This design was run with modified .lib files in place of the original ASAP7 PDK's. Gate delays, capacitances and power were changed (see the excerpt below), so these are not the results of the original ASAP7. The PDK's .lef, .gds and wire RC files are unchanged.

File: src/rtl/alu_result_stage.sv
// Result stage behind the ALU: formats each accepted beat into a 64-bit word plus
// {C,N,Z} flags, queues it in a 2-entry FIFO and keeps delivery statistics.
module alu_result_stage (
    input  logic        clk,
    input  logic        rst,
    input  logic        in_valid,
    output logic        in_ready,
    input  logic [3:0]  in_opcode,
    input  logic [31:0] in_result,
    input  logic        in_carry,
    input  logic [63:0] in_product,
    output logic        out_valid,
    input  logic        out_ready,
    output logic [63:0] out_data,
    output logic [3:0]  out_opcode,
    output logic [2:0]  out_flags,
    input  logic        clr_sticky,
    output logic        sticky_carry,
    output logic [15:0] op_count
);

    logic [3:0]  r_op    [2];
    logic [63:0] r_data  [2];
    logic [2:0]  r_flags [2];
    logic        r_wr_ptr;
    logic        r_rd_ptr;
    logic [1:0]  r_count;
    logic        r_in_ready;
    logic        r_out_valid;
    logic        r_sticky;
    logic [15:0] r_op_count;

    logic [63:0] w_data;
    logic        w_c;
    logic        w_n;
    logic        w_z;
    logic        w_accept;
    logic        w_deliver;
    logic [1:0]  w_count_nxt;

    // Carry is only meaningful for the add/subtract family of opcodes.
    function automatic logic carry_applies(input logic [3:0] op);
        logic res;
        case (op)
            4'd0, 4'd1, 4'd3, 4'd4: res = 1'b1;
            default:                res = 1'b0;
        endcase
        return res;
    endfunction

    assign w_accept  = in_valid && r_in_ready;
    assign w_deliver = r_out_valid && out_ready;

    // Format the incoming beat and derive its flags at acceptance time.
    always_comb begin
        w_data = 64'd0;
        w_c    = 1'b0;
        w_n    = 1'b0;
        if (in_opcode == 4'd2) begin
            w_data = in_product;
            w_n    = in_product[63];
        end else begin
            w_data = {32'h0000_0000, in_result};
            w_n    = in_result[31];
        end
        if (carry_applies(in_opcode)) begin
            w_c = in_carry;
        end else begin
            w_c = 1'b0;
        end
        w_z = (w_data == 64'd0);
    end

    // Next occupancy: simultaneous accept and deliver leaves it unchanged.
    always_comb begin
        w_count_nxt = r_count;
        case ({w_accept, w_deliver})
            2'b10:   w_count_nxt = r_count + 2'd1;
            2'b01:   w_count_nxt = r_count - 2'd1;
            default: w_count_nxt = r_count;
        endcase
    end

    // FIFO storage, pointers, handshake flags and delivery statistics.
    always_ff @(posedge clk) begin
        if (rst) begin
            for (int i = 0; i < 2; i++) begin
                r_op[i]    <= 4'd0;
                r_data[i]  <= 64'd0;
                r_flags[i] <= 3'd0;
            end
            r_wr_ptr    <= 1'b0;
            r_rd_ptr    <= 1'b0;
            r_count     <= 2'd0;
            r_in_ready  <= 1'b1;
            r_out_valid <= 1'b0;
            r_sticky    <= 1'b0;
            r_op_count  <= 16'd0;
        end else begin
            if (w_accept) begin
                r_op[r_wr_ptr]    <= in_opcode;
                r_data[r_wr_ptr]  <= w_data;
                r_flags[r_wr_ptr] <= {w_c, w_n, w_z};
                r_wr_ptr          <= r_wr_ptr + 1'b1;
            end else begin
                r_wr_ptr <= r_wr_ptr;
            end
            if (w_deliver) begin
                r_rd_ptr <= r_rd_ptr + 1'b1;
                if (r_op_count != 16'hFFFF) begin
                    r_op_count <= r_op_count + 16'd1;
                end else begin
                    r_op_count <= r_op_count;
                end
            end else begin
                r_rd_ptr   <= r_rd_ptr;
                r_op_count <= r_op_count;
            end
            // A carry being delivered takes priority over a clear request.
            if (w_deliver && r_flags[r_rd_ptr][2]) begin
                r_sticky <= 1'b1;
            end else if (clr_sticky) begin
                r_sticky <= 1'b0;
            end else begin
                r_sticky <= r_sticky;
            end
            r_count     <= w_count_nxt;
            r_in_ready  <= (w_count_nxt < 2'd2);
            r_out_valid <= (w_count_nxt != 2'd0);
        end
    end

    assign in_ready     = r_in_ready;
    assign out_valid    = r_out_valid;
    assign out_data     = r_data[r_rd_ptr];
    assign out_opcode   = r_op[r_rd_ptr];
    assign out_flags    = r_flags[r_rd_ptr];
    assign sticky_carry = r_sticky;
    assign op_count     = r_op_count;

endmodule

File: config.mk
export PLATFORM = asap7
export DESIGN_NAME = alu_result_stage
export DESIGN_NICKNAME = d
export VERILOG_FILES = /design/src/rtl/alu_result_stage.sv
export SDC_FILE = /design/constraint.sdc
export NUM_CORES = 1
export LEC_CHECK = 0
export BUFFER_PORTS_ARGS = -buffer_cell BUFx2_ASAP7_75t_R
export CAP_MARGIN = 20
export CORE_MARGIN = 1.2
export CORE_UTILIZATION = 30
export CORNER = TC
export CTS_CLUSTER_SIZE = 12
export DETAILED_ROUTE_END_ITERATION = 10
export GPL_TIMING_DRIVEN = 0
export HOLD_SLACK_MARGIN = 3.0
export PLACE_DENSITY = 0.52
export SLEW_MARGIN = 20
export SYNTH_ARGS = -nofsm -noshare
export SYNTH_HDL_FRONTEND = slang
export SYNTH_SLANG_ARGS = --single-unit
export TC_NLDM_LIB_FILES = /design/modified/asap7sc7p5t_AO_RVT_TT_nldm_211120.lib /design/modified/asap7sc7p5t_INVBUF_RVT_TT_nldm_220122.lib /design/modified/asap7sc7p5t_OA_RVT_TT_nldm_211120.lib /design/modified/asap7sc7p5t_SIMPLE_RVT_TT_nldm_211120.lib /design/modified/asap7sc7p5t_SEQ_RVT_TT_nldm_220123.lib
File: constraint.sdc
# times in ps, capacitances in fF
create_clock -name clk -period 840 [get_ports clk]
set_input_delay 84 -clock clk [delete_from_list [all_inputs] [get_ports clk]]
set_output_delay 84 -clock clk [all_outputs]
set_load 2 [all_outputs]
File: asap7_excerpts/config.mk
# From asap7/config.mk (excerpt)
# A value set with ?= is a default, which the design's own settings replace.
export DONT_USE_CELLS          = *x1p*_ASAP7* *xp*_ASAP7*
export DONT_USE_CELLS          += SDF* ICG*
export IO_PLACER_H             ?= M4
export IO_PLACER_V             ?= M5
export PLACE_DENSITY ?= 0.60
export MIN_ROUTING_LAYER       ?= M2
export MIN_CLK_ROUTING_LAYER   ?= M4
export MAX_ROUTING_LAYER       ?= M7
File: asap7_excerpts/tech.lef
# From asap7/lef/asap7_tech_1x_201209.lef (excerpt)
LAYER M2
  TYPE ROUTING ;
  DIRECTION HORIZONTAL ;
  WIDTH 0.018 ;
  PITCH 0.045 0.036 ;
END M2
LAYER M3
  TYPE ROUTING ;
  DIRECTION VERTICAL ;
  PITCH 0.036 ;
  WIDTH 0.018 ;
END M3
LAYER M4
  TYPE ROUTING ;
  DIRECTION HORIZONTAL ;
  PITCH 0.048 ;
  WIDTH 0.024 ;
END M4
LAYER M5
  TYPE ROUTING ;
  DIRECTION VERTICAL ;
  PITCH 0.048 ;
  WIDTH 0.024 ;
END M5
LAYER M6
  TYPE ROUTING ;
  DIRECTION HORIZONTAL ;
  PITCH 0.064 ;
  WIDTH 0.032 ;
END M6
LAYER M7
  TYPE ROUTING ;
  DIRECTION VERTICAL ;
  PITCH 0.064 ;
  WIDTH 0.032 ;
  TYPE ROUTING ;
  DIRECTION VERTICAL ;
END M7
# From asap7/lef/asap7sc7p5t_28_R_1x_220121a.lef (excerpt)
SITE asap7sc7p5t
  CLASS CORE ;
  SIZE 0.054 BY 0.270 ;
END asap7sc7p5t
File: asap7_excerpts/setRC.tcl
# From asap7/setRC.tcl (excerpt)
# Resistance in kohm and capacitance in fF, per um of wire. Final timing uses extracted values instead.
set_layer_rc -layer M2 -resistance 4.62311E-02 -capacitance 1.84542E-01
set_layer_rc -layer M3 -resistance 3.63251E-02 -capacitance 1.53955E-01
set_layer_rc -layer M4 -resistance 2.03083E-02 -capacitance 1.89434E-01
set_layer_rc -layer M5 -resistance 1.93005E-02 -capacitance 1.71593E-01
set_layer_rc -layer M6 -resistance 1.18619E-02 -capacitance 1.76146E-01
set_layer_rc -layer M7 -resistance 1.25311E-02 -capacitance 1.47030E-01
set_wire_rc -signal -resistance 3.23151E-02 -capacitance 1.73323E-01
set_wire_rc -clock -resistance 5.13971E-02 -capacitance 1.44549E-01
File: asap7_excerpts/modified/cells.lib
/* modified .lib (not the original values) */
/* An excerpt, not the whole library; the values are the modified ones that the flow read. It holds,
   for a selection of cell families, the type with the most total area after synthesis of the first
   run. Some cells of the worst setup path after synthesis of the first run are included. Delay
   tables are given for some arcs of that path, cut to the rows and columns near its slews and
   loads. The other tables are samples, cut to their first index points. All files have the units
   and conditions of the first. Everything else is left out. */
/* /design/modified/asap7sc7p5t_AO_RVT_TT_nldm_211120.lib (modified) */
library (asap7sc7p5t_AO_RVT_TT_nldm_211120) {
  delay_model : table_lookup;
  capacitive_load_unit (1,ff);
  leakage_power_unit : "1pW";
  time_unit : "1ps";
  voltage_unit : "1V";
  nom_voltage : 0.7;
  lu_table_template (delay_template_7x7_x1) {
    variable_1 : input_net_transition;
    variable_2 : total_output_net_capacitance;
  }
  power_lut_template (power_template_7x7_x1) {
    variable_1 : input_transition_time;
    variable_2 : total_output_net_capacitance;
  }
  cell (AO21x1_ASAP7_75t_R) {
    area : 0.08748;
    leakage_power () {
      value : 90.9998;
    }
    pin (Y) {
      direction : output;
      function : "(A1 * A2) + (B)";
      timing () {
        related_pin : "A1";
        timing_sense : positive_unate;
        timing_type : combinational;
        cell_rise (delay_template_7x7_x1) {
          index_1 ("5, 10");
          index_2 ("0.72, 1.44");
          values ( \
            "25.5793, 30.5999", \
            "27.279, 32.2971" \
          );
        }
      }
      internal_power () {
        related_pin : "B";
        when : "(!A1 * !A2)";
        rise_power (power_template_7x7_x1) {
          index_1 ("5, 10, 20");
          index_2 ("0.72, 1.44, 2.88");
          values ( \
            "0.128361, 0.13351, 0.137725", \
            "0.123078, 0.127936, 0.132306", \
            "0.117902, 0.121996, 0.127511" \
          );
        }
      }
    }
    pin (A1) {
      direction : input;
      capacitance : 0.750634;
    }
    pin (A2) {
      direction : input;
      capacitance : 0.769527;
    }
    pin (B) {
      direction : input;
      capacitance : 0.770495;
    }
  }
}
/* /design/modified/asap7sc7p5t_INVBUF_RVT_TT_nldm_220122.lib (modified) */
library (asap7sc7p5t_INVBUF_RVT_TT_nldm_211120) {
  lu_table_template (delay_template_7x7_x1) {
    variable_1 : input_net_transition;
    variable_2 : total_output_net_capacitance;
  }
  cell (BUFx2_ASAP7_75t_R) {
    area : 0.0729;
    leakage_power () {
      value : 132.333;
    }
    pin (Y) {
      direction : output;
      function : "A";
      timing () {
        related_pin : "A";
        timing_sense : positive_unate;
        timing_type : combinational;
        cell_rise (delay_template_7x7_x1) {
          index_1 ("5, 10, 20");
          index_2 ("1.44, 2.88");
          values ( \
            "17.1391, 20.4947", \
            "18.9382, 22.2233", \
            "22.2077, 25.515" \
          );
        }
      }
    }
    pin (A) {
      direction : input;
      capacitance : 0.710591;
    }
  }
  cell (INVx1_ASAP7_75t_R) {
    area : 0.04374;
    leakage_power () {
      value : 25.5794;
    }
    pin (Y) {
      direction : output;
      function : "!A";
      timing () {
        related_pin : "A";
        timing_sense : negative_unate;
        timing_type : combinational;
        cell_rise (delay_template_7x7_x1) {
          index_1 ("5, 10, 20");
          index_2 ("0.72, 1.44, 2.88");
          values ( \
            "10.2226, 14.5651, 23.0517", \
            "12.8751, 17.1915, 25.6231", \
            "17.1579, 22.5975, 31.3236" \
          );
        }
      }
    }
    pin (A) {
      direction : input;
      capacitance : 0.570334;
    }
  }
}
/* /design/modified/asap7sc7p5t_OA_RVT_TT_nldm_211120.lib (modified) */
library (asap7sc7p5t_OA_RVT_TT_nldm_211120) {
  lu_table_template (delay_template_7x7_x1) {
    variable_1 : input_net_transition;
    variable_2 : total_output_net_capacitance;
  }
  power_lut_template (power_template_7x7_x1) {
    variable_1 : input_transition_time;
    variable_2 : total_output_net_capacitance;
  }
  cell (OA211x2_ASAP7_75t_R) {
    area : 0.11664;
    pin (Y) {
      direction : output;
      function : "(A1 * B * C) + (A2 * B * C)";
      timing () {
        related_pin : "A2";
        timing_sense : positive_unate;
        timing_type : combinational;
        cell_fall (delay_template_7x7_x1) {
          index_1 ("20, 40");
          index_2 ("1.44, 2.88");
          values ( \
            "59.0593, 65.5837", \
            "70.0491, 76.4927" \
          );
        }
      }
    }
    pin (A1) {
      direction : input;
      capacitance : 0.566187;
    }
    pin (A2) {
      direction : input;
      capacitance : 0.599613;
    }
    pin (B) {
      direction : input;
      capacitance : 0.456822;
    }
    pin (C) {
      direction : input;
      capacitance : 0.469167;
    }
  }
  cell (OA21x2_ASAP7_75t_R) {
    area : 0.10206;
    leakage_power () {
      value : 124.475;
    }
    pin (Y) {
      direction : output;
      function : "(A1 * B) + (A2 * B)";
      internal_power () {
        related_pin : "B";
        when : "(!A1 * A2)";
        rise_power (power_template_7x7_x1) {
          index_1 ("5, 10, 20");
          index_2 ("1.44, 2.88");
          values ( \
            "0.248866, 0.260893", \
            "0.243561, 0.255225", \
            "0.237565, 0.242965" \
          );
        }
      }
    }
    pin (A1) {
      direction : input;
      capacitance : 0.643433;
    }
    pin (A2) {
      direction : input;
      capacitance : 0.678474;
    }
    pin (B) {
      direction : input;
      capacitance : 0.664279;
    }
  }
}
/* /design/modified/asap7sc7p5t_SIMPLE_RVT_TT_nldm_211120.lib (modified) */
library (asap7sc7p5t_SIMPLE_RVT_TT_nldm_211120) {
  lu_table_template (delay_template_7x7_x1) {
    variable_1 : input_net_transition;
    variable_2 : total_output_net_capacitance;
  }
  cell (AND3x1_ASAP7_75t_R) {
    area : 0.08748;
    leakage_power () {
      value : 80.608;
    }
    pin (Y) {
      direction : output;
      function : "(A * B * C)";
      timing () {
        related_pin : "A";
        timing_sense : positive_unate;
        timing_type : combinational;
        cell_rise (delay_template_7x7_x1) {
          index_1 ("5, 10");
          index_2 ("0.72, 1.44, 2.88");
          values ( \
            "21.6842, 25.4287, 31.8327", \
            "22.967, 26.7584, 33.0888" \
          );
        }
      }
    }
    pin (A) {
      direction : input;
      capacitance : 0.731296;
    }
    pin (B) {
      direction : input;
      capacitance : 0.685739;
    }
    pin (C) {
      direction : input;
      capacitance : 0.68484;
    }
  }
  cell (NAND2x1_ASAP7_75t_R) {
    area : 0.08748;
    leakage_power () {
      value : 91.2355;
    }
    pin (Y) {
      direction : output;
      function : "(!A) + (!B)";
      timing () {
        related_pin : "A";
        timing_sense : negative_unate;
        timing_type : combinational;
        cell_rise (delay_template_7x7_x1) {
          index_1 ("5, 10");
          index_2 ("0.72, 1.44");
          values ( \
            "13.3865, 17.2103", \
            "15.5993, 19.5487" \
          );
        }
      }
    }
    pin (A) {
      direction : input;
      capacitance : 0.950576;
    }
    pin (B) {
      direction : input;
      capacitance : 0.950718;
    }
  }
  cell (NOR2x1_ASAP7_75t_R) {
    area : 0.08748;
    leakage_power () {
      value : 51.6996;
    }
    pin (Y) {
      direction : output;
      function : "(!A * !B)";
      timing () {
        related_pin : "A";
        timing_sense : negative_unate;
        timing_type : combinational;
        cell_rise (delay_template_7x7_x1) {
          index_1 ("5, 10, 20");
          index_2 ("0.72, 1.44, 2.88");
          values ( \
            "10.3507, 13.4797, 19.6439", \
            "12.0276, 15.1813, 21.3775", \
            "14.69, 18.1993, 24.4288" \
          );
        }
      }
    }
    pin (A) {
      direction : input;
      capacitance : 1.26171;
    }
    pin (B) {
      direction : input;
      capacitance : 1.28165;
    }
  }
  cell (OR3x1_ASAP7_75t_R) {
    area : 0.08748;
    pin (Y) {
      direction : output;
      function : "(A) + (B) + (C)";
      timing () {
        related_pin : "B";
        timing_sense : positive_unate;
        timing_type : combinational;
        cell_fall (delay_template_7x7_x1) {
          index_1 ("40, 80, 160");
          index_2 ("1.44, 2.88, 5.76");
          values ( \
            "66.822, 77.0531, 94.714", \
            "78.6723, 89.263, 107.447", \
            "96.2473, 107.346, 125.84" \
          );
        }
      }
    }
    pin (A) {
      direction : input;
      capacitance : 0.810367;
    }
    pin (B) {
      direction : input;
      capacitance : 0.757695;
    }
    pin (C) {
      direction : input;
      capacitance : 0.758087;
    }
  }
  cell (OR3x2_ASAP7_75t_R) {
    area : 0.10206;
    pin (Y) {
      direction : output;
      function : "(A) + (B) + (C)";
      timing () {
        related_pin : "C";
        timing_sense : positive_unate;
        timing_type : combinational;
        cell_fall (delay_template_7x7_x1) {
          index_1 ("40, 80");
          index_2 ("1.44, 2.88, 5.76, 11.52");
          values ( \
            "71.959, 79.0524, 90.3615, 109.173", \
            "82.3454, 89.6315, 101.306, 120.531" \
          );
        }
      }
    }
    pin (A) {
      direction : input;
      capacitance : 0.8103;
    }
    pin (B) {
      direction : input;
      capacitance : 0.755023;
    }
    pin (C) {
      direction : input;
      capacitance : 0.795244;
    }
  }
  cell (OR4x1_ASAP7_75t_R) {
    area : 0.10206;
    leakage_power () {
      value : 73.7263;
    }
    pin (Y) {
      direction : output;
      function : "(A) + (B) + (C) + (D)";
      timing () {
        related_pin : "A";
        timing_sense : positive_unate;
        timing_type : combinational;
        cell_fall (delay_template_7x7_x1) {
          index_1 ("40, 80");
          index_2 ("1.44, 2.88");
          values ( \
            "76.3635, 87.5347", \
            "91.4927, 103.415" \
          );
        }
      }
      timing () {
        related_pin : "C";
        timing_sense : positive_unate;
        timing_type : combinational;
        cell_fall (delay_template_7x7_x1) {
          index_1 ("40, 80");
          index_2 ("1.44, 2.88");
          values ( \
            "80.3269, 91.5756", \
            "90.9026, 102.59" \
          );
        }
      }
    }
    pin (A) {
      direction : input;
      capacitance : 0.81676;
    }
    pin (B) {
      direction : input;
      capacitance : 0.756041;
    }
    pin (C) {
      direction : input;
      capacitance : 0.750454;
    }
    pin (D) {
      direction : input;
      capacitance : 0.777108;
    }
  }
  cell (XNOR2x2_ASAP7_75t_R) {
    area : 0.16038;
    leakage_power () {
      value : 120.634;
    }
    pin (Y) {
      direction : output;
      function : "(A * B) + (!A * !B)";
      timing () {
        related_pin : "A";
        timing_sense : positive_unate;
        timing_type : combinational;
        when : "B";
        cell_rise (delay_template_7x7_x1) {
          index_1 ("5, 10");
          index_2 ("1.44, 2.88");
          values ( \
            "31.2817, 36.561", \
            "32.9311, 38.2096" \
          );
        }
      }
    }
    pin (A) {
      direction : input;
      capacitance : 1.00183;
    }
    pin (B) {
      direction : input;
      capacitance : 0.968558;
    }
  }
}
/* /design/modified/asap7sc7p5t_SEQ_RVT_TT_nldm_220123.lib (modified) */
library (asap7sc7p5t_SEQ_RVT_TT_nldm_220123) {
  lu_table_template (delay_template_7x7) {
    variable_1 : input_net_transition;
    variable_2 : total_output_net_capacitance;
  }
  power_lut_template (passive_power_template_7x1) {
    variable_1 : input_transition_time;
  }
  cell (DFFHQNx1_ASAP7_75t_R) {
    area : 0.2916;
    leakage_power () {
      value : 192.979;
    }
    pin (QN) {
      direction : output;
      function : "IQN";
      timing () {
        related_pin : "CLK";
        timing_sense : non_unate;
        timing_type : rising_edge;
        cell_fall (delay_template_7x7) {
          index_1 ("5, 10");
          index_2 ("1.44, 2.88, 5.76, 11.52");
          values ( \
            "66.8304, 77.8073, 94.21, 121.444", \
            "69.1238, 80.1017, 96.5049, 123.732" \
          );
        }
      }
    }
    pin (CLK) {
      direction : input;
      capacitance : 0.441504;
      internal_power () {
        when : "(!D * !QN)";
        fall_power (passive_power_template_7x1) {
          index_1 ("5, 10, 20");
          values ( \
            "0.728773, 0.724414, 0.716923" \
          );
        }
      }
    }
    pin (D) {
      direction : input;
      capacitance : 0.519704;
    }
    ff (IQN,IQNN) {
      clocked_on : "CLK";
      next_state : "!D";
    }
  }
}
(results with the modified .lib)
### Word level (Yosys, flattened, before mapping)

Memories as Yosys holds them, arrays and structs flattened. A register that Yosys moved wholly into a read port is not among the register bits.
Cells that the tools add are included.

| storage, ports and cells | value |
|---|---|
| flip-flop bits (word level) | 23 |
| RAM bits | 142 |
| input port bits | 106 |
| logic and storage cells | 62 |
| memories | 3 |

| cells by class | value |
|---|---|
| add/sub/neg operators | 5 |
| order comparisons | 1 |
| eq/ne operators | 7 |
| mux-type cells | 27 |
| reductions and logical operators | 12 |

Memory list:

| name | words | width | read ports | clocked after Yosys merged registers in | wr ports | RTL line | text |
|---|---|---|---|---|---|---|---|
| r_data | 2 | 64 | 1 | 1 | 2 | 23 | `logic [63:0] r_data [2];` |
| r_op | 2 | 4 | 1 | 1 | 2 | 22 | `logic [3:0] r_op [2];` |
| r_flags | 2 | 3 | 1 | 1 | 2 | 24 | `logic [2:0] r_flags [2];` |

Operator list:

| operator | number |
|---|---|
| two-way mux 64 bit | 2 |
| logical NOT 64 bit | 1 |
| OR reduction 64 bit | 1 |
| two-way mux 1 bit | 22 |
| adder 16 x 1 -> 16 bit (second input constant) | 1 |
| inequality test 16 bit (second input constant) | 1 |
| equality test 4 x 2 -> 1 bit (second input constant) | 2 |
| OR reduction 4 bit | 2 |
| equality test 4 x 1 -> 1 bit (second input constant) | 1 |
| equality test 4 x 3 -> 1 bit (second input constant) | 1 |
| logical NOT 4 bit | 1 |
| two-way mux 4 bit | 1 |
| case mux 2 bit (2 select lines) | 1 |
| nonzero test 2 bit | 2 |
| logical AND 1 bit | 3 |
| two-way mux 3 bit | 1 |
| OR reduction 3 bit | 1 |
| adder 1 bit (second input constant) | 2 |
| adder 2 x 1 -> 2 bit (second input constant) | 1 |
| equality test 2 x 1 -> 1 bit (second input constant) | 1 |
| equality test 2 bit (second input constant) | 1 |
| < comparator 2 bit (second input constant) | 1 |
| AND reduction 2 bit | 1 |
| subtractor 2 x 1 -> 2 bit (second input constant) | 1 |

### Longest topological paths before layout

Gate-level depths: netlist of the first run.

| depth | value |
|---|---|
| word-level depth | 6 |
| mapped depth | 7 |
| depth with buffers taken out | 5 |

### Worst setup path before layout of the first run

Ideal clock, no wire load.

| timing path | value |
|---|---|
| path kind | register to register |
| start | register r_op_count[3], in the netlist op_count[3] |
| end | register r_op_count[14], in the netlist op_count[14] |
| library setup time | 11.5 ps |
| arrival | 485.1 ps |
| required time | 828.5 ps |
| setup slack | 343.4 ps |
| cell stages (with the launch flop) | 6 |
| period minus slack after synthesis | 496.6 ps |
| path through | DFFHQNx1 -> OR4x1 -> OR3x2 -> OR4x1 -> OR3x1 -> OA211x2 |

| on the way | value |
|---|---|
| cells in the longest elaborated chain, start to end | 2 |

Ends and longest elaborated chain:

| item | RTL line | text |
|---|---|---|
| start: declaration | 31 | `logic [15:0] r_op_count;` |
| start signal: assignment | 111 | `r_op_count <= r_op_count + 16'd1;` |
| start signal: assignment | 113 | `r_op_count <= r_op_count;` |
| start signal: assignment | 117 | `r_op_count <= r_op_count;` |
| branches (longest 2 deep; another with adder 16 x 1 -> 16 bit) | - |  |

Several ways; the timed one is not identified.
A chain may end at the register's enable or synchronous reset.

### Final worst setup path of the first run

Same ends and word-level chain as after synthesis.

### Use of the excerpt's cells after synthesis of the first run

Instances and area:

| cell | number | area of all instances (um2) |
|---|---|---|
| DFFHQNx1 | 166 | 48.406 |
| OA21x2 | 108 | 11.022 |
| AO21x1 | 104 | 9.098 |
| INVx1 | 164 | 7.173 |
| NAND2x1 | 75 | 6.561 |
| BUFx2 | 71 | 5.176 |
| AND3x1 | 41 | 3.587 |
| OR4x1 | 33 | 3.368 |
| NOR2x1 | 36 | 3.149 |
| OR3x1 | 13 | 1.137 |
| OA211x2 | 8 | 0.933 |
| XNOR2x2 | 5 | 0.802 |
| OR3x2 | 2 | 0.204 |
| other types (16) | 159 | 18.181 |
| all cells | 985 | 118.798 |

### Slew, load and delay along the worst setup path after synthesis of the first run

Ideal clock, no wire load.

| launch | value |
|---|---|
| path kind | register to register |
| launch clock arrival | 0.0 ps |

Arcs:

| cell | arc | edge in and out | input slew (ps) | fanout | load capacitance (fF) | cell delay (ps) |
|---|---|---|---|---|---|---|
| DFFHQNx1 | CLK to QN | rise to fall | 0.0 | 6 | 5.16 | 88.5 |
| OR4x1 | A to Y | fall to fall | 65.2 | 2 | 2.35 | 93.3 |
| OR3x2 | C to Y | fall to fall | 44.8 | 5 | 3.93 | 84.5 |
| OR4x1 | C to Y | fall to fall | 41.0 | 2 | 2.03 | 85.2 |
| OR3x1 | B to Y | fall to fall | 40.8 | 2 | 1.90 | 70.3 |
| OA211x2 | A2 to Y | fall to fall | 35.4 | 1 | 0.52 | 63.4 |

| at the end point | value |
|---|---|
| arrival | 485.1 ps |
| required time | 828.5 ps |
| setup slack | 343.4 ps |

(results with the modified .lib)
==> results.cfg, run 1 <==
[yosys]
yosysUniqueCellTypes = 29
synth.area.top_cells = DFFHQNx1, OA21x2, AO21x1, INVx1, NAND2x1
async_flop_share_pct = 0
synth-compound-area-share_pct = 28.0
avgSynthCellArea_um2 = 0.121
ys_seq_area_share_pct = 40.7
yosys_register_bits = 166
yosys_warnings = 1
synth-simple-area-share_pct = 19.5
synth_flop_cell = DFFHQNx1
synth_comb_area_leader = compound AO/OA/AOI/OAI gates
synth_xor_area_share_pct = 1.08
synth_fa_ha_area_share_pct = 0
syn-instance-count = 985
syn_area_um2 = 119
synth.top_cell.area_share_pct = 40.7
synth_fp_nets = 1091
yosysTopAreaCell = DFFHQNx1

[cts]
clkTransAtPathRegs_ps = 17
clk_latency_ps = 95
cts_resized = 0
clock-root-buffer = BUFx4
cts_setup_buffers = 0
cts_num_sinks = 166
cts.htree.levels = 4
hold_buffers = 0
cts_max_path_buffers = 2
cts_tree = built
cts_buffers = 17

[die]
die-area_um2 = 497
boundaryPins = 196
start_util_pct = 30.4
dieWidth_um = 22.3
core_area_um2 = 391
die_h_um = 22.3
rows = 73

[power]
cellPowerDensity_nw_per_um2 = 6080
p_switching_mw = 0.255
clkPwrFrac_pct = 21.9
ir_drop_mv = 1.64
leakage_nw = 109
pwr-share-seq_pct = 42.7
share_comb_of_total_power_pct = 35.4
switching_share_pct = 29.6
p_int_mw = 0.607

[global_routing]
overflow = 0
grt_max_degree = 17
grt_pass1_wl_mm = 5.05
grtUsageTotal_pct = 8.20
grt_pass1_vias = 8666

[final_layout]
final_layout_size_suffix_gt1_share_pct = 38.9
final_cells = 1355
regArea_um2 = 48.4
area_delta_synth_final_pct = 19.5
diodes = 0
post-route-util_pct = 36.3
multiInputGateArea_um2 = 57.8
final_nets = 1303
mostFrequentLayoutCells = BUFx2, DFFHQNx1, INVx1
final_common_cell = BUFx2
fill_cells = 2047

[worst_setup_path]
arrival_ps = 619
start_kind = flop
crit_type = reg2reg
endpoint_kind = flop
worstPathRequired_ps = 924
critPathMaxFanout = 6

[min_path]
hold_class = in2reg

[drt]
routed_wl_mm = 3.47
route.vias.total = 9695
via_per_inst = 7.15
wl_per_cell_um = 2.56
post-route-drc-count = 0
dr.pass1.iters = 4
drt_iter0_markers = 138
ant_nets = 0

[place]
place_congestion = 0.563
port_buffers = 193
hpwl_mm = 2.63
place_ws_ps = 314
placed_cells = 1324

[sta]
rsz0062_at_grt = false
setup_viol = 0
finalCriticalPeriod_ps = 536
relSlewSlack_pct = 50.4
hold_viol = 0
maxSlewViolCount = 0
tns_ps = 0
fmax_ghz = 1.87
setup_ws_ps = 304
finalClockSkew_ps = 5.93
worstMarginPinSlew_ps = 159
timing.final.crit_share_pct = 63.8
hold_slack_ps = 22.6

[run]
drv_cap = 0

[status]
outcome = finished, final reports clean
metal layers:
| layer | wire, um | part of all wire, % | track usage (%) | vias up |
|---|---|---|---|---|
| M1 | - | - | - | 3735 |
| M2 | 1510 | 44 | 19.9 | 5295 |
| M3 | 1510 | 44 | 14.8 | 540 |
| M4 | 309 | 8.9 | 3.04 | 125 |
| M5 | 131 | 3.8 | 2.52 | 0 |
| M6 | 0 | 0 | 0 | 0 |
| M7 | 0 | 0 | 0 | - |
cells by family (layout without fill, tap and decap cells):
family,after synthesis,count (layout)
compound gates,318,318
simple gates,256,256
buf+inv,237,461
flops,166,166
xor+xnor,8,8
registers in the layout, summed over array words and instances, names as in the netlist, named ones only:
signal	count
in_ready	1
op_count	16
out_valid	1
r_count	2
r_data	128
r_flags	6
r_op	8
r_rd_ptr	1
r_wr_ptr	1
sticky_carry	1
final timing paths:
kind | depth (start not counted) | end | from | slack, ps
worst max-delay path | 5 | op_count[14] | op_count[3] | 304
worst min-delay path | 2 | r_data[0][41] | in_product[41] | 23
worst max register to register | 5 | op_count[14] | op_count[3] | 304
worst min register to register | 1 | r_flags[0][1] | r_flags[0][1] | 81
power by group through the flow:
stage	Clock (mW)	Sequential [mW]	Combinational [mW]
floorplan	0	0.378	0.226
global placement	0	0.379	0.308
detailed placement	0	0.379	0.308
CTS	0.192	0.368	0.309
global route	0.199	0.369	0.320
finish	0.189	0.368	0.305
synthesized netlist by cell type, types with 6 or more instances:
library cell / count
AO32x1: 34
OA211x2: 8
BUFx2: 71
NAND2x1: 75
OA21x2: 108
INVx1: 164
DFFHQNx1: 166
AND2x2: 40
OAI22x1: 6
AND3x1: 41
OAI21x1: 16
AO21x1: 104
AO22x1: 35
NOR2x1: 36
OR4x1: 33
OR2x2: 6
OR3x1: 13
through the flow:
stage                     instance area [um^2]  power (mW)
after floorplan                            119       0.603
after global routing                       142       0.888
final                                      142       0.862
after CTS                                  142       0.869
after global placement                     137       0.686
after detailed placement                   137       0.687
final cells by class:
| cell class | instances | share of cell area [%] |
|---|---|---|
| Clock buffer | 26 | 3.11 |
| Tap cell | 146 | 3.00 |
| Sequential cell | 166 | 34.1 |
| Buffer | 72 | 3.75 |
| Multi-Input combinational cell | 582 | 40.7 |
| Timing Repair Buffer | 193 | 9.91 |
| Clock inverter | 5 | 0.267 |
| Inverter | 165 | 5.13 |
worst max-delay path, stage by stage (launching register included):
cell and delay, ps:
DFFHQNx1 102, OR4x1 100, OR3x2 90, OR4x1 90, OR3x1 73, OA211x2 65
Note: power is estimated with default switching activity, not from simulation.
==> run 2: changes to the inputs <==
Clock period 840 ps to 539 ps, I/O delays scaled along.
(results with the modified .lib)
==> results.cfg, run 2 (same netlist as run 1, synthesis figures left out) <==
[final_layout]
final_layout_size_suffix_gt1_share_pct = 40.7
final_nets = 1339
regMostFlops = r_data
area_delta_synth_final_pct = 21.7
final_common_cell = BUFx2
mostFrequentLayoutCells = BUFx2, INVx1, DFFHQNx1
final_area_um2 = 145
diodes = 0
largest_register_ffs = 128

[global_routing]
grt_max_degree = 17
grt_pass1_wl_mm = 5.09
grt_pass1_vias = 8837
overflow = 0
grtUsageTotal_pct = 8.25

[worst_setup_path]
path_buf_inv = 0
endpoint_kind = flop
crit_top_cell = OR4x1
start_kind = flop
worstPathRequired_ps = 623
arrival_ps = 613
crit_chain = OR4x1 -> OR3x2 -> OR4x1 -> OR3x1 -> OA211x2
slowest_stage = DFFHQNx2
slowest_delay_ps = 102
cpLargestDelayFamily = simple AND/OR/NAND/NOR gates
critPathMaxFanout = 6
crit_type = reg2reg

[cts]
cts_tree = built
cts_max_path_buffers = 2
cts_setup_buffers = 0
cts_num_sinks = 166
clkTransAtPathRegs_ps = 17
clock-root-buffer = BUFx4
cts_buffers = 17
clk_latency_ps = 96
cts.htree.levels = 4

[sta]
setup_viol = 0
maxSlewViolCount = 0
timing.final.crit_share_pct = 98.2
worstMarginPinSlew_ps = 157
rsz0062_at_grt = false
finalClockSkew_ps = 6.24
fmax_ghz = 1.89
relSlewSlack_pct = 50.9
finalCriticalPeriod_ps = 529
hold_viol = 0
tns_ps = 0

[drt]
post-route-drc-count = 0
wl_m3_mm = 1.53
routed_wl_mm = 3.47
dr.pass1.iters = 3
ant_nets = 0
wl_per_cell_um = 2.49
drt_iter0_markers = 160
route.vias.total = 9765
via_per_inst = 7.02
wl_m4_um = 315
wl_m2_mm = 1.50

[place]
port_buffers = 193
place_area_um2 = 137
hpwl_mm = 2.63
place_congestion = 0.563

[min_path]
hold_class = in2reg

[die]
die-area_um2 = 497
start_util_pct = 30.4
core_area_um2 = 391
die_h_um = 22.3
rows = 73
boundaryPins = 196
dieWidth_um = 22.3

[run]
drv_cap = 0

[power]
leakage_nw = 111
ir_drop_mv = 2.65
cellPowerDensity_nw_per_um2 = 9320

[status]
outcome = finished, final reports clean
## run 2: worst min-delay path: stages
cell and delay, ps:
BUFx2 15, BUFx2 20, AO32x1 34
## run 2: routing by layer
metal | up-vias | share of wire [%] | track usage [%]
M5 | 0 | 3.5 | 2.40
M6 | 0 | 0 | 0
M2 | 5303 | 43 | 20.0
M4 | 126 | 9.1 | 2.87
M1 | 3807 | - | -
M7 | - | 0 | 0
M3 | 529 | 44 | 15.1
## run 2: repair_timing
item                                    4_1_cts  5_1_grt
endpoints found under the setup margin        0        1
hold buffers                                 35        1
endpoints found under the hold margin        68        1
gates resized for setup                       0        1
## run 2: power by group
group          internal, mW  leakage (nW)  switching (mW)  total, mW
Sequential            0.552          30.9          0.0217      0.574
Clock                 0.155          6.36           0.139      0.294
Combinational         0.242          74.0           0.237      0.480
Total                 0.949           111           0.398       1.35
## run 2: per-stage QoR
step           power, mW  worst slack (ps)  instances  util [%]  hold slack, ps
2_1_floorplan      0.940              42.4        985         -            67.3
3_3_place_gp        1.07              15.6       1324      35.1            80.8
3_5_place_dp        1.07              12.8       1324      35.1            81.5
4_1_cts             1.36              5.12       1390      37.0            3.25
5_1_grt             1.39             0.598       1391      37.0            4.70
6_report            1.35              9.65       1391      37.0            10.6
## run 2: final timing paths
path | startpoint | endpoint | slack, ps | depth (start not counted)
hold reg to reg | r_flags[0][1] | r_flags[0][1] | 81 | 1
setup reg to reg | op_count[3] | op_count[14] | 10 | 5
setup / recovery | op_count[3] | op_count[14] | 10 | 5
hold / removal | in_product[41] | r_data[0][41] | 11 | 3
## run 2: final cells by class
cell class	instances	area, um^2
Buffer	72	5.32
Clock buffer	26	4.42
Clock inverter	5	0.379
Fill cell	2055	246
Inverter	165	7.28
Multi-Input combinational cell	582	57.8
Sequential cell	166	48.4
Tap cell	146	4.26
Timing Repair Buffer	229	16.7
==> run 3: changes to the inputs <==
Settings changed: GPL_TIMING_DRIVEN 0 to default, SETUP_SLACK_MARGIN from default to 15.0.
(results with the modified .lib)
==> results.cfg, run 3 (same netlist as run 1, synthesis figures left out) <==
[status]
outcome = finished, final reports clean

[sta]
tns_ps = 0
timing.final.crit_share_pct = 94.2
worstMarginPinSlew_ps = 247
maxSlewViolCount = 0
fmax_ghz = 1.97
relSlewSlack_pct = 22.8
finalCriticalPeriod_ps = 508
rsz0062_at_grt = false
setup_viol = 0
setup_ws_ps = 31.1
hold_viol = 0
finalClockSkew_ps = 7.71

[power]
share_comb_of_total_power_pct = 34.3
clkPwrFrac_pct = 22.5
p_int_mw = 0.944
ir_drop_mv = 2.13
leakage_nw = 109
p_switching_mw = 0.395
switching_share_pct = 29.5
pwr-share-seq_pct = 43.2
cellPowerDensity_nw_per_um2 = 9420

[worst_setup_path]
arrival_ps = 599
critPathMaxFanout = 5
crit_type = reg2reg
worstPathRequired_ps = 630
start_kind = flop
endpoint_kind = flop

[cts]
cts_num_sinks = 166
clk_latency_ps = 98
cts_buffers = 17
cts.htree.levels = 4
cts_tree = built
cts_max_path_buffers = 2
clkTransAtPathRegs_ps = 19
clock-root-buffer = BUFx4

[drt]
dr.pass1.iters = 4
wl_m2_mm = 1.38
drt_iter0_markers = 178
ant_nets = 0
wl_per_cell_um = 2.37
wl_m3_mm = 1.46
routed_wl_mm = 3.20
route.vias.total = 9341
via_per_inst = 6.92
post-route-drc-count = 0
wl_m4_um = 235

[final_layout]
mostFrequentLayoutCells = BUFx2, INVx1, DFFHQNx1
final_common_cell = BUFx2
area_delta_synth_final_pct = 19.7
diodes = 0
final_layout_size_suffix_gt1_share_pct = 38.7
final_cells = 1350
largest_register_ffs = 128
final_nets = 1297
regMostFlops = r_data

[global_routing]
grt_max_degree = 88
grtUsageTotal_pct = 7.59
overflow = 0
grt_pass1_wl_mm = 4.76
grt_pass1_vias = 8697

[run]
drv_cap = 0

[die]
die-area_um2 = 497
core_area_um2 = 391
boundaryPins = 196
rows = 73
start_util_pct = 30.4
dieWidth_um = 22.3
die_h_um = 22.3

[place]
place_congestion = 0.532
port_buffers = 195
placed_cells = 1277
place_ws_ps = 37.4
hpwl_mm = 2.18

[min_path]
hold_class = in2reg
[run 3: cell type report]
class                      instances  area, um^2
tap                              146        4.26
sequential                       166        48.4
fill                            2000         248
clock buffer                      21        4.04
timing repair buffer             259        19.6
clock inverter                    11       0.846
multi-input combinational        582        57.8
inverter                         165        7.30
[run 3: routing by layer]
| layer | vias to the layer above | part of all wire (%) | GRT usage (%) |
|---|---|---|---|
| M7 | - | 0 | 0 |
| M6 | 0 | 0 | 0 |
| M5 | 0 | 4.1 | 2.41 |
| M4 | 113 | 7.3 | 2.68 |
| M3 | 471 | 46 | 14.5 |
| M2 | 5033 | 43 | 17.5 |
| M1 | 3724 | - | - |
[run 3: power groups by stage]
stage | Clock (mW) | Sequential [mW] | Combinational, mW
6_report | 0.301 | 0.579 | 0.460
5_1_grt | 0.318 | 0.580 | 0.483
2_1_floorplan | 0 | 0.588 | 0.352
3_5_place_dp | 0 | 0.599 | 0.455
4_1_cts | 0.307 | 0.582 | 0.461
3_3_place_gp | 0 | 0.599 | 0.455
[run 3: worst max-delay path: stages (launching register included)]
cell	delay, ps
DFFHQNx1	91
OR3x2	95
OR3x2	89
OR4x1	87
OR3x1	72
OA211x2	65
[run 3: through the flow]
step	util (%)	hold WS, ps	total power, mW	instance area, um^2
detailed placement	34.4	81.9	1.05	134
global route	36.4	3.20	1.38	142
global placement	34.4	80.6	1.05	134
CTS	36.3	3.43	1.35	142
finish	36.4	7.59	1.34	142
floorplan	-	67.3	0.940	119
[run 3: path summary, 6_finish.rpt]
path / start / endpoint / slack [ps] / depth (start not counted)
hold reg to reg: r_op[0][2] / r_op[0][2] / 82 / 1
hold / removal: in_product[44] / r_data[0][44] / 8 / 3
setup / recovery: op_count[0] / op_count[14] / 31 / 5
setup reg to reg: op_count[0] / op_count[14] / 31 / 5
[run 3: repair_timing]
action	in CTS	in global routing
endpoints found under the hold margin	69	2
setup buffers	0	1
hold buffers	38	2
endpoints found under the setup margin	0	3
gates resized for setup	0	0
